### config.mk
export PLATFORM = ihp-sg13g2
export DESIGN_NAME = dispense_scheduler
export DESIGN_NICKNAME = d
export VERILOG_FILES = /design/src/rtl/dispenser_pkg.sv /design/src/rtl/tick_gen.sv /design/src/rtl/dispense_scheduler.sv
export SDC_FILE = /design/constraint.sdc
export NUM_CORES = 1
export LEC_CHECK = 0
export ABC_CLOCK_PERIOD_IN_PS = 1200
export CORE_AREA = 25 25 88 91
export DETAILED_ROUTE_END_ITERATION = 7
export DIE_AREA = 0 0 113 116
export DONT_BUFFER_PORTS = 1
export HOLD_SLACK_MARGIN = 0.15
export MAX_ROUTING_LAYER = Metal4
export PLACE_DENSITY = 0.66
export SETUP_SLACK_MARGIN = 0.15
export SYNTH_ARGS = -nofsm -noshare
export SYNTH_HDL_FRONTEND = slang
export SYNTH_SLANG_ARGS = --single-unit
### constraint.sdc
create_clock -name clk -period 1.2 [get_ports clk]
set_input_delay 0.18 -clock clk [delete_from_list [all_inputs] [get_ports clk]]
set_output_delay 0.18 -clock clk [all_outputs]
set_load 0.01 [all_outputs]
### src/rtl/dispenser_pkg.sv
// Shared definitions for the pet-food dispense scheduler: FSM encoding,
// parameter legal ranges and the BCD feed-counter helper.
package dispenser_pkg;

    typedef enum logic [1:0] {
        ST_IDLE     = 2'd0,
        ST_DISPENSE = 2'd1,
        ST_COOLDOWN = 2'd2
    } state_t;

    localparam int TICK_DIV_MIN = 2;
    localparam int TICKS_MIN    = 1;
    localparam int TICKS_MAX    = 15;
    localparam int CNT_W        = 4;

    // Single BCD digit increment; 9 rolls over to 0.
    function automatic logic [CNT_W-1:0] bcd_inc(input logic [CNT_W-1:0] d);
        return (d >= 4'd9) ? 4'd0 : d + 4'd1;
    endfunction

endpackage

### src/rtl/tick_gen.sv
// Modulo-DIV time-base prescaler: tick is high on the last count of each
// period; clear restarts the period so phases align to state changes.
module tick_gen #(
    parameter int DIV = 4
) (
    input  logic clk,
    input  logic reset,
    input  logic clear,
    output logic tick
);

    localparam int             W    = $clog2(DIV);
    localparam logic [W-1:0]   LAST = W'(DIV - 1);

    logic [W-1:0] count;

    // NOTE: sequential state uses <= so every register updates from pre-edge values.
    always_ff @(posedge clk) begin
        if (reset || clear) begin
            count <= '0;
        end else if (count == LAST) begin
            count <= '0;
        end else begin
            count <= count + W'(1);
        end
    end

    assign tick = (count == LAST);

endmodule

### src/rtl/dispense_scheduler.sv
// Feed scheduler: interval-timed and manual feeds, fixed-length motor
// dispense, mandatory cooldown, hopper-empty abort and a BCD feed tally.
module dispense_scheduler
    import dispenser_pkg::*;
#(
    parameter int TICK_DIV       = 4,
    parameter int INTERVAL       = 3,
    parameter int DISPENSE_TICKS = 2,
    parameter int COOLDOWN_TICKS = 1
) (
    input  logic       clk,
    input  logic       reset,
    input  logic       enable,
    input  logic       manual_req,
    input  logic       food_empty,
    output logic       motor_on,
    output logic       busy,
    output logic       feed_done,
    output logic       empty_err,
    output logic [3:0] feed_count,
    output logic [3:0] next_feed
);

    if (TICK_DIV < TICK_DIV_MIN ||
        INTERVAL < TICKS_MIN || INTERVAL > TICKS_MAX ||
        DISPENSE_TICKS < TICKS_MIN || DISPENSE_TICKS > TICKS_MAX ||
        COOLDOWN_TICKS < TICKS_MIN || COOLDOWN_TICKS > TICKS_MAX) begin : g_param_check
        $error("dispense_scheduler: parameter out of range");
    end

    localparam logic [3:0] INTERVAL_L      = 4'(INTERVAL);
    localparam logic [3:0] DISPENSE_LAST   = 4'(DISPENSE_TICKS - 1);
    localparam logic [3:0] COOLDOWN_LAST   = 4'(COOLDOWN_TICKS - 1);

    state_t     state, state_next;
    logic       tick, transition;
    logic       manual_req_d1, manual_pend, manual_edge, sched_due;
    logic       start, feed_ok, abort;
    logic [3:0] phase;

    tick_gen #(.DIV(TICK_DIV)) u_tick_gen (
        .clk   (clk),
        .reset (reset),
        .clear (transition),
        .tick  (tick)
    );

    assign manual_edge = manual_req & ~manual_req_d1;
    assign sched_due   = (next_feed == 4'd0) & enable;
    assign transition  = (state_next != state);

    // NOTE: every signal gets a default first so no path through the case infers a latch.
    always_comb begin
        state_next = state;
        start      = 1'b0;
        feed_ok    = 1'b0;
        abort      = 1'b0;
        case (state)
            ST_IDLE: begin
                if ((manual_edge | manual_pend | sched_due) & ~food_empty) begin
                    state_next = ST_DISPENSE;
                    start      = 1'b1;
                end
            end
            ST_DISPENSE: begin
                // An empty hopper wins over a same-cycle normal completion.
                if (food_empty) begin
                    state_next = ST_COOLDOWN;
                    abort      = 1'b1;
                end else if (tick && phase == DISPENSE_LAST) begin
                    state_next = ST_COOLDOWN;
                    feed_ok    = 1'b1;
                end
            end
            ST_COOLDOWN: begin
                if (tick && phase == COOLDOWN_LAST) begin
                    state_next = ST_IDLE;
                end
            end
            default: state_next = ST_IDLE;
        endcase
    end

    always_ff @(posedge clk) begin
        if (reset) begin
            state         <= ST_IDLE;
            manual_req_d1 <= 1'b0;
            manual_pend   <= 1'b0;
            phase         <= 4'd0;
            feed_done     <= 1'b0;
            empty_err     <= 1'b0;
            feed_count    <= 4'd0;
            next_feed     <= INTERVAL_L;
        end else begin
            state         <= state_next;
            manual_req_d1 <= manual_req;
            feed_done     <= feed_ok;

            // Starting a feed consumes every pending request, including a same-cycle edge.
            if (start) begin
                manual_pend <= 1'b0;
            end else if (manual_edge) begin
                manual_pend <= 1'b1;
            end

            if (transition) begin
                phase <= 4'd0;
            end else if (tick && state != ST_IDLE) begin
                phase <= phase + 4'd1;
            end

            if (start) begin
                empty_err <= 1'b0;
            end else if (abort) begin
                empty_err <= 1'b1;
            end

            if (feed_ok) begin
                feed_count <= bcd_inc(feed_count);
            end

            if (start) begin
                next_feed <= INTERVAL_L;
            end else if (state == ST_IDLE && enable && tick && next_feed != 4'd0) begin
                next_feed <= next_feed - 4'd1;
            end
        end
    end

    assign motor_on = (state == ST_DISPENSE);
    assign busy     = (state != ST_IDLE);

endmodule

==> results of run 1 <==
-- layout by cell type (no fill, tap or decap), drive strengths merged, types with 4 or more instances in the layout --
cell type / Yosys / final
nand3: 7 / 7
nand2: 7 / 7
buf: 3 / 19
tiehi: 1 / 20
o21ai: 8 / 8
or2: 4 / 4
nor2: 5 / 5
inv: 7 / 7
nand4: 8 / 8
dfrbpq: 20 / 20
nor2b: 5 / 5
nor3: 9 / 9
a21oi: 6 / 6
-- worst register-to-register path, stage delays in order (launching register included) --
cell      delay, ns
dfrbpq_2       0.20
nor4_2         0.19
a221oi_1       0.13
o21ai_1        0.17
buf_2          0.15
nor3_1         0.05
-- sequential cells by signal, indices dropped and copies added (netlist names) --
name,flops
manual_pend,1
manual_req_d1,1
empty_err,1
phase,4
feed_count,4
u_tick_gen.count,2
state,2
feed_done,1
next_feed,4
-- cell families after synthesis --
group | count (synthesis)
compound gates | 16
xor+xnor | 5
buf+inv | 10
flops | 20
mux | 2
other cells | 1
simple gates | 57
-- power breakdown --
group | total (mW) | internal, mW | switching (mW)
clock network | 0.214 | 0.0828 | 0.131
logic | 0.0686 | 0.0259 | 0.0426
registers | 0.921 | 0.911 | 0.0105
total | 1.20 | 1.02 | 0.184
-- area by class of cell --
type / instances / share of cell area
flip-flops and latches: 20 / 0.445
multi-input cells: 80 / 0.375
repair buffers: 17 / 0.0752
tie cells: 20 / 0.0654
clock buffers: 5 / 0.0204
inverters: 7 / 0.0188
-- routing by layer --
metal	vias up	part of all wire	global-route usage
Metal4	0	0.016	0
Metal2	371	0.57	0.0932
Metal5	-	0	-
Metal1	467	-	-
Metal3	10	0.42	0.0557
-- worst min path at each step --
| stage | start | end | slack [ns] | depth (start not counted) |
|---|---|---|---|---|
| floorplan | reset | state[0]$_SDFF_PP0_ | 0.23 | 1 |
| detailed placement | reset | state[1]$_SDFF_PP0_ | 0.24 | 1 |
| finish | reset | feed_count[2]$_SDFFE_PP0P_ | 0.17 | 3 |
| global route | reset | feed_count[2]$_SDFFE_PP0P_ | 0.18 | 3 |
| CTS | reset | feed_count[2]$_SDFFE_PP0P_ | 0.17 | 3 |
| global placement | reset | state[0]$_SDFF_PP0_ | 0.24 | 1 |
-- metrics by stage --
stage	hold WS [ns]	instance area [µm²]	util
final	0.171	2220	0.553
after floorplan	0.233	2040	-
after CTS	0.167	2150	0.536
after global routing	0.182	2220	0.553
after detailed placement	0.239	2050	0.512
after global placement	0.238	2050	0.512
-- timing repair --
item                                    CTS  global route
setup buffers                             0             6
hold endpoints to repair                  7             0
gates resized for setup                   1             8
pin swaps                                 1             7
endpoints found under the setup margin    7            15
hold buffers                              3             0
==> results.yml, run 1 <==
critical_path:
  path_delay_family: "compound AO/OA/AOI/OAI gates"
  rr_worst_depth: 5
  critPathBufInv: 1
  worst-r2r-setup-slack_ns: 0.20
  critPathCaptureType: "flip-flop"
  cp.depth: 5
  cp_cell_sequence: "nor4_2, a221oi_1, o21ai_1, buf_2, nor3_1"
  cp_slowest_stage_delay_ns: 0.20
  worstSetupStartpoint: "next_feed[1]$_SDFFE_PP1P_"
  required_ns: 1.27
  reg2reg_from: "next_feed[1]$_SDFFE_PP1P_"
  crit_end: "phase[2]$_SDFFE_PP0P_"
  critPathLaunchType: "flip-flop"
  cpMaxStageDelayCell: "dfrbpq_2"
  r2r_end: "phase[2]$_SDFFE_PP0P_"
  worst-setup-path-type: "reg2reg"
  critPathMaxFanout: 6
  arrival_ns: 1.08
place:
  place_congestion: 0.603
  dp_hpwl_um: 2440
  pre_cts_ws_ns: 0.146
  dp_cells: 135
  port_buffers: 0
grt:
  track_usage: 0.0501
  grt_pass1_vias: 821
  overflow: 0
  grt_pass1_wl_um: 5120
  antenna_found_initial: 0
  grt_max_degree: 9
detailed_routing:
  wl_metal2_um: 1840
  first_pass_iters: 4
  drc_errors: 0
  postRouteAntennaNets: 0
  first_iter_violations: 37
  vias: 848
  dr_wl_metal3_um: 1340
  wl_per_cell_um: 21.6
  vias_per_cell: 5.69
  wl_um: 3230
  metal4_length_um: 50
synth:
  ys_warn_count: 1
  netlist_area_mm2: 0.00191
  ys_seq_area_frac: 0.514
  synth_compound_area_frac: 0.0828
  synth_top_area_share: 0.514
  yosysMostFrequentCell: "dfrbpq_1"
  synth_area_leaders: "dfrbpq_1 51%, nand4_1 4.6%, nor3_1 3.8%"
  synthTopCellsByCount: "20 x dfrbpq_1, 8 x nand4_1, 8 x nor3_1, 8 x o21ai_1"
  synth-xor-area-share: 0.0381
  synth_cell_types: 31
  synth_ff_type: "dfrbpq_1"
  muxShareOfSynthArea: 0.0190
  synth_area_per_cell_um2: 17.2
  synth_comb_area_leader: "simple AND/OR/NAND/NOR gates"
  synth-simple-area-share: 0.297
  yosys.area.top_type: "dfrbpq_1"
  synth-seq-cells: 20
  syn_inst: 111
die:
  rows: 17
  initial_core_util: 0.475
  ios: 17
  taps: 0
  dieArea_mm2: 0.0131
  fp.coreArea_mm2: 0.00401
  die_y_um: 116
  die_x_um: 113
cells_and_area:
  num-nets-final: 156
  fin_cells: 149
  seqCellArea_um2: 987
  antenna_cells: 0
  multi_input_area_um2: 833
  n_fill_cell: 227
  drive_gt1_frac: 0.141
  area_growth_pct: 16.5
sta:
  slew_headroom: 0.933
  setup_tns_ns: 0
  drv_fanout: 0
  hold_violations: 0
  fmax_ghz: 0.996
  fin_crit_ns: 1.00
  setup_viol: 0
  drv_slew: 0
  rsz0062_at_grt: "yes"
  post-route-period-util: 0.837
  skew_ns: 0.0120
  tightest_slew_ns: 0.168
  setup_ws_ns: 0.196
clock_tree:
  cts_sinks: 20
  cts_buffer_depth: 2
  cts_tree: "built"
  clk_pin_slew_ns: 0.06
  insertion_delay_ns: 0.19
  cts-root-buf: "buf_2"
  h-tree-depth: 2
  numCtsBuffers: 5
run:
  drv_cap: 0
power_and_ir_drop:
  power.total_mw: 1.20
  power_density_mw_per_mm2: 542
  p_leak_nw: 119
  ir_worst_vdd_mv: 4.65
status:
  status: "complete, no violations"
min_path:
  hold_class: "in2reg"
Note: power is estimated with default switching activity, not from simulation.
==> run 2, diff against run 1 <==
--- a/config.mk
+++ b/config.mk
@@ -5,7 +5,7 @@
 export SDC_FILE = /design/constraint.sdc
 export NUM_CORES = 1
 export LEC_CHECK = 0
-export ABC_CLOCK_PERIOD_IN_PS = 1200
+export ABC_CLOCK_PERIOD_IN_PS = 1030
 export CORE_AREA = 25 25 88 91
 export DETAILED_ROUTE_END_ITERATION = 7
 export DIE_AREA = 0 0 113 116
==> constraint.sdc (replaced) <==
create_clock -name clk -period 1.03 [get_ports clk]
set_input_delay 0.1545 -clock clk [delete_from_list [all_inputs] [get_ports clk]]
set_output_delay 0.1545 -clock clk [all_outputs]
set_load 0.01 [all_outputs]
==> run 2 against run 1 <==
- via count increased by 13%
- core utilization increased by 7.2 points
- register-to-register slack worse by 0.14 ns
- count of clock-buffer cells in the layout rose by 3
- non-clock buffer count is 22 higher
- sequential share of layout area shrank 4.7 points
- global-route usage rose by 0.68 points
- critical endpoint is now next_feed[3]$_SDFFE_PP0P_
==> results.yml, run 2 (synthesized netlist as in run 1, its figures left out) <==
status:
  status: "complete, no violations"
cells_and_area:
  seqCellArea_um2: 998
  drive_gt1_frac: 0.247
  n_fill_cell: 219
  antenna_cells: 0
  final_common_cell: "buf_1"
  fin_cells: 174
  reg_top3: "feed_count: 4 flops, next_feed: 4 flops, phase: 4 flops"
  num-nets-final: 178
  area_growth_pct: 31.7
  multi_input_area_um2: 878
  postLayoutCoreUtil: 0.626
  layout_common_cells: "25 x buf_1, 20 x tiehi, 15 x buf_2"
grt:
  use_metal4: 0
  antenna_found_initial: 0
  use_metal2: 0.110
  grt_pass1_vias: 957
  metal3_usage: 0.0602
  overflow: 0
  grt_pass1_wl_um: 5990
  grt_max_degree: 9
  track_usage: 0.0569
  grt.busiest_layer: "Metal2"
run:
  drv_cap: 0
detailed_routing:
  wl_metal2_um: 2150
  wl_um: 3730
  first_pass_iters: 4
  vias_per_cell: 5.50
  vias: 957
  dr_wl_metal3_um: 1520
  metal4_length_um: 60
  first_iter_violations: 62
  drc_errors: 0
  wl_per_cell_um: 21.4
  postRouteAntennaNets: 0
die:
  dieArea_mm2: 0.0131
  rows: 17
  ios: 17
  die_x_um: 113
  fp.coreArea_mm2: 0.00401
  die_y_um: 116
  initial_core_util: 0.475
  taps: 0
min_path:
  hold_end: "next_feed[1]$_SDFFE_PP1P_"
  hold_class: "in2reg"
  holdPathStages: 2
  hp-start: "reset"
sta:
  fmax_ghz: 1.03
  setup_viol: 0
  slew_headroom: 0.933
  skew_ns: 0.0129
  hold_violations: 0
  post-route-period-util: 0.944
  drv_slew: 0
  fin_crit_ns: 0.972
  setup_ws_ns: 0.0580
  drv_fanout: 0
  tightest_slew_ns: 0.168
  hold_ws_ns: 0.178
  rsz0062_at_grt: "yes"
power_and_ir_drop:
  ir_worst_vdd_mv: 5.52
  p_leak_nw: 106
  power_density_mw_per_mm2: 596
  power.total_mw: 1.50
critical_path:
  worst-setup-path-type: "reg2reg"
  cp_slowest_stage_delay_ns: 0.20
  required_ns: 1.11
  arrival_ns: 1.05
  critPathCaptureType: "flip-flop"
  cpMaxStageDelayCell: "dfrbpq_2"
  cp_cell_sequence: "nor4_2, a221oi_1, o21ai_1, buf_4, nor3_2"
  r2r_end: "next_feed[3]$_SDFFE_PP0P_"
  critPathLaunchType: "flip-flop"
  worst-r2r-setup-slack_ns: 0.06
  rr_worst_depth: 5
  critPathBufInv: 1
  path_delay_family: "compound AO/OA/AOI/OAI gates"
  reg2reg_from: "next_feed[0]$_SDFFE_PP1P_"
  critPathMaxFanout: 7
place:
  dp_hpwl_um: 2560
  port_buffers: 0
  pre_cts_ws_ns: 0.0287
  dp_cells: 143
  place_congestion: 0.600
clock_tree:
  cts_tree: "built"
  h-tree-depth: 2
  clk_pin_slew_ns: 0.06
  cts-root-buf: "buf_2"
  cts_sinks: 20
  numCtsBuffers: 5
  cts_buffer_depth: 2
  insertion_delay_ns: 0.20
==> run 2: worst max-delay path by stage <==
stage | from | endpoint | slack, ns | depth (start not counted)
final | next_feed[0]$_SDFFE_PP1P_ | next_feed[3]$_SDFFE_PP0P_ | 0.06 | 5
after global routing | next_feed[3]$_SDFFE_PP0P_ | next_feed[2]$_SDFFE_PP0P_ | -0.03 | 5
after CTS | next_feed[3]$_SDFFE_PP0P_ | next_feed[3]$_SDFFE_PP0P_ | 0.08 | 5
after detailed placement | next_feed[3]$_SDFFE_PP0P_ | phase[0]$_SDFFE_PP0P_ | 0.03 | 5
after global placement | next_feed[3]$_SDFFE_PP0P_ | phase[0]$_SDFFE_PP0P_ | 0.05 | 5
after floorplan | u_tick_gen.count[1]$_SDFF_PP0_ | next_feed[2]$_SDFFE_PP0P_ | 0.11 | 5
==> run 2: area by class of cell <==
type / count / area share
clock buffer: 8 / 0.0268
inverter: 7 / 0.0174
multi-input combinational: 80 / 0.350
sequential: 20 / 0.398
tie: 20 / 0.0578
timing repair buffer: 39 / 0.150
==> run 2: power breakdown <==
group / switching [mW] / total, mW / internal, mW
Sequential: 0.00899 / 1.07 / 1.06
Clock: 0.167 / 0.296 / 0.129
Combinational: 0.0691 / 0.128 / 0.0592
Total: 0.245 / 1.50 / 1.25
==> run 2: stage by stage <==
stage,cell area [µm²],TNS [ns]
finish,2510,0
global placement,2120,0
floorplan,2050,0
detailed placement,2120,0
global route,2510,-0.139
CTS,2420,0
==> run 2: repair_timing <==
item	in CTS	in global routing
setup buffers	15	4
setup endpoints to repair	17	21
hold endpoints to repair	8	0
hold buffers	4	0
gates resized for setup	13	16
pin swaps	13	12
==> run 2: metal layers <==
layer	up-vias	part of all wire
Metal4	0	0.016
Metal1	518	-
Metal2	421	0.58
Metal3	18	0.41
Metal5	-	0
==> run 2: worst register-to-register path, delay by kind of cell, from the launching register on <==
kind | cells | stage delay, ns
simple gates | 2 | 0.21
compound gates | 2 | 0.28
buf+inv | 1 | 0.18
flops | 1 | 0.20
